### src/rtl/if_branch_prediction_bht_pkg.sv
// Shared helpers for the bimodal/gshare branch history table: counter update and index hash.
package bp_pkg;

  localparam int CNT_BITS_DEF = 2;

  // Saturating step of a counter up to 4 bits wide; cnt_bits selects the ceiling.
  function automatic logic [3:0] sat_update(input logic [3:0] cnt, input logic take, input int cnt_bits);
    logic [3:0] top;
    top = 4'((5'd1 << cnt_bits) - 5'd1);
    if (take) begin
      if (cnt == top) sat_update = cnt;
      else            sat_update = cnt + 4'd1;
    end else begin
      if (cnt == 4'd0) sat_update = cnt;
      else             sat_update = cnt - 4'd1;
    end
  endfunction

  function automatic logic [15:0] bp_index(input logic [31:0] pc, input logic [15:0] ghr,
                                           input int pc_lsb, input int index_bits);
    logic [31:0] mask;
    logic [31:0] raw;
    mask = (32'd1 << index_bits) - 32'd1;
    raw  = ((pc >> pc_lsb) ^ {16'd0, ghr}) & mask;
    bp_index = raw[15:0];
  endfunction

endpackage

### src/rtl/if_branch_prediction_bht_table.sv
// Register array of saturating counters: one write port, two combinational read ports.
module bp_sat_counter_table
  import bp_pkg::*;
#(
  parameter int INDEX_BITS = 6,
  parameter int CNT_BITS   = CNT_BITS_DEF
) (
  input  logic                  clk,
  input  logic                  reset,
  input  logic                  we,
  input  logic [INDEX_BITS-1:0] waddr,
  input  logic [CNT_BITS-1:0]   wdata,
  input  logic [INDEX_BITS-1:0] raddr_a,
  output logic [CNT_BITS-1:0]   rdata_a,
  input  logic [INDEX_BITS-1:0] raddr_b,
  output logic [CNT_BITS-1:0]   rdata_b
);

  localparam int ENTRIES = 1 << INDEX_BITS;
  localparam logic [CNT_BITS-1:0] INIT = CNT_BITS'(1) << (CNT_BITS - 1);

  logic [CNT_BITS-1:0] mem [ENTRIES];

  // Counter storage; reset parks every entry at weakly-taken and beats any write.
  always_ff @(posedge clk) begin
    if (!reset) begin
      for (int i = 0; i < ENTRIES; i++) mem[i] <= INIT;
    end else if (we) begin
      mem[waddr] <= wdata;
    end else begin
      mem[waddr] <= mem[waddr];
    end
  end

  assign rdata_a = mem[raddr_a];
  assign rdata_b = mem[raddr_b];

endmodule

### src/rtl/if_branch_prediction_bht.sv
// IF-stage dynamic branch predictor (saturating-counter BHT); define GSHARE_EN to hash the index with global history.
module if_branch_prediction_bht
  import bp_pkg::*;
#(
  parameter int INDEX_BITS = 6,
  parameter int CNT_BITS   = CNT_BITS_DEF,
  parameter int PC_LSB     = 2,
  parameter int HIST_BITS  = 6,
  parameter int PERF_BITS  = 32
) (
  input  logic                 clk,
  input  logic                 reset,
  input  logic [31:0]          pc_query,
  input  logic                 pc_jmp_feedback,
  input  logic                 pc_jmp_take,
  input  logic [31:0]          pc_stash_base,
  input  logic [31:0]          pc_jmp,
  output logic                 pc_prediction_take,
  output logic [PERF_BITS-1:0] perf_branches,
  output logic [PERF_BITS-1:0] perf_mispredicts,
  output logic [31:0]          last_target
);

  logic [15:0]           hist_s;
  logic [INDEX_BITS-1:0] q_idx_s;
  logic [INDEX_BITS-1:0] u_idx_s;
  logic [CNT_BITS-1:0]   q_cnt_s;
  logic [CNT_BITS-1:0]   u_cnt_s;
  logic [CNT_BITS-1:0]   u_next_s;
  logic                  mispredict_s;

`ifdef GSHARE_EN
  logic [HIST_BITS-1:0] ghr;

  // Global history shifts in each resolved outcome; both indices see the pre-shift value.
  always_ff @(posedge clk) begin
    if (!reset) begin
      ghr <= {HIST_BITS{1'b0}};
    end else if (pc_jmp_feedback) begin
      ghr <= HIST_BITS'({ghr, pc_jmp_take});
    end else begin
      ghr <= ghr;
    end
  end

  assign hist_s = 16'(ghr);
`else
  logic [HIST_BITS-1:0] ghr_zero_s;
  assign ghr_zero_s = {HIST_BITS{1'b0}};
  assign hist_s     = 16'(ghr_zero_s);
`endif

  assign q_idx_s      = INDEX_BITS'(bp_index(pc_query, hist_s, PC_LSB, INDEX_BITS));
  assign u_idx_s      = INDEX_BITS'(bp_index(pc_stash_base, hist_s, PC_LSB, INDEX_BITS));
  assign u_next_s     = CNT_BITS'(sat_update(4'(u_cnt_s), pc_jmp_take, CNT_BITS));
  assign mispredict_s = (u_cnt_s[CNT_BITS-1] != pc_jmp_take);

  bp_sat_counter_table #(
    .INDEX_BITS (INDEX_BITS),
    .CNT_BITS   (CNT_BITS)
  ) u_table (
    .clk     (clk),
    .reset   (reset),
    .we      (pc_jmp_feedback),
    .waddr   (u_idx_s),
    .wdata   (u_next_s),
    .raddr_a (q_idx_s),
    .rdata_a (q_cnt_s),
    .raddr_b (u_idx_s),
    .rdata_b (u_cnt_s)
  );

  // Legacy always-taken answer while reset is held.
  assign pc_prediction_take = reset ? q_cnt_s[CNT_BITS-1] : 1'b1;

  // Perf counters wrap freely; last_target is a debug capture only.
  always_ff @(posedge clk) begin
    if (!reset) begin
      perf_branches    <= {PERF_BITS{1'b0}};
      perf_mispredicts <= {PERF_BITS{1'b0}};
      last_target      <= 32'd0;
    end else if (pc_jmp_feedback) begin
      perf_branches    <= perf_branches + PERF_BITS'(1);
      perf_mispredicts <= mispredict_s ? perf_mispredicts + PERF_BITS'(1) : perf_mispredicts;
      last_target      <= pc_jmp;
    end else begin
      perf_branches    <= perf_branches;
      perf_mispredicts <= perf_mispredicts;
      last_target      <= last_target;
    end
  end

endmodule

### config.mk
export PLATFORM = asap7
export DESIGN_NAME = if_branch_prediction_bht
export DESIGN_NICKNAME = d
export VERILOG_FILES = /design/src/rtl/if_branch_prediction_bht_pkg.sv /design/src/rtl/if_branch_prediction_bht_table.sv /design/src/rtl/if_branch_prediction_bht.sv
export SDC_FILE = /design/constraint.sdc
export NUM_CORES = 1
export LEC_CHECK = 0
export BUFFER_PORTS_ARGS = -buffer_cell BUFx2_ASAP7_75t_R
export CAP_MARGIN = 0
export CORE_UTILIZATION = 58
export CORNER = TC
export DETAILED_ROUTE_END_ITERATION = 6
export GPL_TIMING_DRIVEN = 0
export MAX_ROUTING_LAYER = M5
export PLACE_DENSITY = 0.78
export SYNTH_ARGS = -nofsm -noshare
export SYNTH_HDL_FRONTEND = slang
export SYNTH_SLANG_ARGS = --single-unit
### constraint.sdc
# times in ps, capacitances in fF
create_clock -name clk -period 589 [get_ports clk]
set_input_delay 117.8 -clock clk [delete_from_list [all_inputs] [get_ports clk]]
set_output_delay 117.8 -clock clk [all_outputs]
set_load 2 [all_outputs]
==> impl_results.md <==
- Run status: finished clean
- Largest net degree at the start of global routing: 15
- Peak VDD IR: 1.558 mV
- Max-slew violation count: 0
- Area share of and/or/nand/nor cells after synthesis: 0.2843
- Clk pin slew, worst setup/hold paths: 16 ps
- Post-CTS Hold Buffers: 0
- Yosys top cell area share: 0.3728
- Hold Vio Cnt, Final: 0
- Slowest stage delay, CP: 51 ps
- I/O Pins: 197
- Switching share of power: 0.2541
- Top Family by Delay on Critical Path: compound AO/OA/AOI/OAI gates
- Fin crit share: 0.9284
- CTS tree: done
- Vias in the first global route: 12623
- Worst R2R Setup Slack: 89 ps
- Clock Sinks: 224
- RSZ-0062 raised after global routing: false
- GRT overflow: 0
- Worst Tran Pin Value: 111.8 ps
- WL final: 4.449 mm
- Setup crit end: pc_prediction_take
- DP Area: 189.1 sq um
- CP Max Fanout: 10
- Cell Area, Synth: 175.2 sq um
- Die Span X: 19.38 um
- Setup CP Type: in2out
- Xor and xnor area share after synthesis: 0.01939
- Wire per inst: 2.415 um
- CP required: 471 ps
- M4 Usage GRT: 0.04504
- N_diodes: 0
- CP bufs+invs: 3
- #FFs+latches synth: 224
- Leakage power: 184.2 nW
- # placed instances: 1792
- TritonCTS Buffers: 28
- Startpoint types: input pin
- Initial DRC Count: 508
- Crit end category: output pin
- Final ANT Viol Nets: 0
- Biggest area consumer among synthesized cells: DFFHQNx1
- Global Route M3 Usage: 0.2866
- DR vias/cell: 7.755
- Largest family of logic cells by synthesized area: simple AND/OR/NAND/NOR gates
- Synth cell types: 26
- Die area: 375.5 sq um
- R2R depth: 11
- Compound-gate portion of the synthesized area: 0.2054
- Post-CTS Repair Setup Buffers: 0
- Origin of the worst setup path: pc_query[3]
- Comb power frac: 0.136
- Async SR Flop Fraction: 0
- Avg Synthesized Cell Area: 0.1150 sq um
- Max H-tree Level: 1
- Final Critical Period: 546.8 ps
- Reg power frac: 0.469
- Post-synthesis sequential area ratio: 0.3728
- Cells after Synth: 1524
- Total track usage: 0.1833
- Worst hold path class: in2reg
- Non-filler cells, final: 1842
- Slowest CP cell: BUFx2
- Most used DFF post-synth: DFFHQNx1
- Final-report setup violation count: 0
- IO buf count: 140
- First-pass GRT wire length: 6.666 mm
- Root Buffer Master: BUFx4
- Die Span Y: 19.38 um
- Vias: 14285
- Core area: 299.5 sq um
- DRC errors left: 0
- CTS max path bufs: 3
- Max-slew headroom: 0.6506
- CP arrival: 429 ps
- FMAX: 1829 MHz
- Overall Power: 997.1 uW
- NetSw: 253.4 uW
- Adder-cell share of the synthesized area: 0
- Number of synthesis warnings: 1
- Maxcap violations: 0
- Part of the power in the clock network: 0.395
- Final WS setup: 42.17 ps
- Gr busiest metal: M2
- Ratio of cells with drive above 1 in the final layout: 0.3314
- Area growth syn-to-layout: 12.18%
- PostCTS Resize Cnt: 0
- 1st-pass router iterations: 4
- Internal power: 743.5 uW
- Place WS: -16.24 ps
- Critical path depth in cells: 10
- Initial core utilization: 0.5849
- Crit-path cells: BUFx2 > BUFx2 > NAND2x1 > OA211x2 > OR3x1 > OA211x2 > AO21x1 > OA211x2 > OR3x1 > BUFx2
- RR Startpoint: perf_branches[2]
- Nets: 1794
- RD Place Congestion: 0.7447
- Final instance area: 196.5 sq um
- Worst skew pair latency: 104 ps
- M2 Usage GRT: 0.3231
- Detail Placement HPWL: 3.156 mm
- PD cells: 5073 mW/mm^2
- Clock Skew: 9.215 ps
- Core Rows: 64
- Synth top area cells: DFFHQNx1 37%, NAND2x1 10%, AND3x1 9.2%
- Post-synthesis net count: 1624
- Worst r2r dst: perf_branches[31]
==> cells in the mapped netlist (all sizes together), types with 2 or more instances <==
| cell | instances |
|---|---|
| OR4 | 18 |
| OA211 | 108 |
| AO21 | 34 |
| AND3 | 185 |
| NOR2 | 23 |
| OR3 | 71 |
| BUF | 118 |
| OR5 | 10 |
| INV | 275 |
| NAND2 | 204 |
| AO33 | 3 |
| OAI21 | 24 |
| OA21 | 80 |
| OR2 | 17 |
| XNOR2 | 21 |
| NOR3 | 2 |
| DFFHQN | 224 |
| AO32 | 73 |
| AND2 | 30 |
==> routing by layer <==
metal	routed length [um]	part of all wire
M7	0	0
M3	2130	0.48
M6	0	0
M4	682	0.15
M2	1482	0.33
M5	152	0.034
==> power groups by stage <==
stage / sequential (mW) / combinational (mW) / clock, mW
2_1_floorplan: 0.481 / 0.100 / 0
3_3_place_gp: 0.482 / 0.132 / 0
3_5_place_dp: 0.482 / 0.133 / 0
4_1_cts: 0.468 / 0.133 / 0.395
5_1_grt: 0.467 / 0.139 / 0.411
6_report: 0.468 / 0.135 / 0.394
==> how the worst min path moves through the flow <==
stage                       start            endpoint  slack, ps  cells after the start
3_5_place_dp   u_table.mem[28][0]  u_table.mem[28][0]         67                      2
3_3_place_gp   u_table.mem[22][0]  u_table.mem[22][0]         66                      2
4_1_cts                pc_jmp[17]     last_target[17]         44                      2
5_1_grt                pc_jmp[15]     last_target[15]         40                      2
2_1_floorplan  u_table.mem[10][0]  u_table.mem[10][0]         66                      2
6_report                pc_jmp[6]      last_target[6]         47                      2
==> through the flow <==
stage / setup TNS [ps] / util / hold WS, ps
detailed placement: -847.6 / 0.6314 / 66.99
global route: 0 / 0.6561 / 40.14
floorplan: 0 / - / 65.65
finish: 0 / 0.6561 / 46.80
CTS: 0 / 0.6561 / 44.32
global placement: -842.8 / 0.6314 / 66.45
==> registers in the layout, indices dropped and copies added (netlist names) <==
register,cells
perf_mispredicts,32
u_table.mem,128
perf_branches,32
last_target,32
==> area by class of cell <==
| class | instances | area, sq um |
|---|---|---|
| plain buffers | 118 | 8.646 |
| clock buffers | 49 | 7.275 |
| clock inverters | 1 | 0.1166 |
| fillers | 1646 | 103.0 |
| inverters | 275 | 12.04 |
| multi-input cells | 907 | 89.19 |
| flip-flops and latches | 224 | 65.32 |
| well taps | 128 | 3.732 |
| repair buffers | 140 | 10.21 |
==> placed cells by master (no fill, tap or decap), types with 24 or more instances in the layout <==
cell type / netlist / layout
NAND2x1: 204 / 204
AO32x1: 73 / 73
INVx1: 274 / 274
OAI21x1: 24 / 24
BUFx8: 0 / 25
DFFHQNx1: 224 / 224
AND2x2: 30 / 30
AO21x1: 34 / 34
BUFx2: 115 / 265
OA21x2: 80 / 80
OR3x1: 71 / 71
OA211x2: 108 / 108
AND3x1: 185 / 185
==> kinds of logic (layout without fill, tap and decap cells) <==
family | count (synthesis) | count (layout)
AOI/OAI and AO/OA | 325 | 325
xor gates and xnor gates | 21 | 21
buffers and inverters | 393 | 583
DFF | 224 | 224
and+or+nand+nor | 561 | 561
No activity file was read; power rests on OpenSTA's default activity.
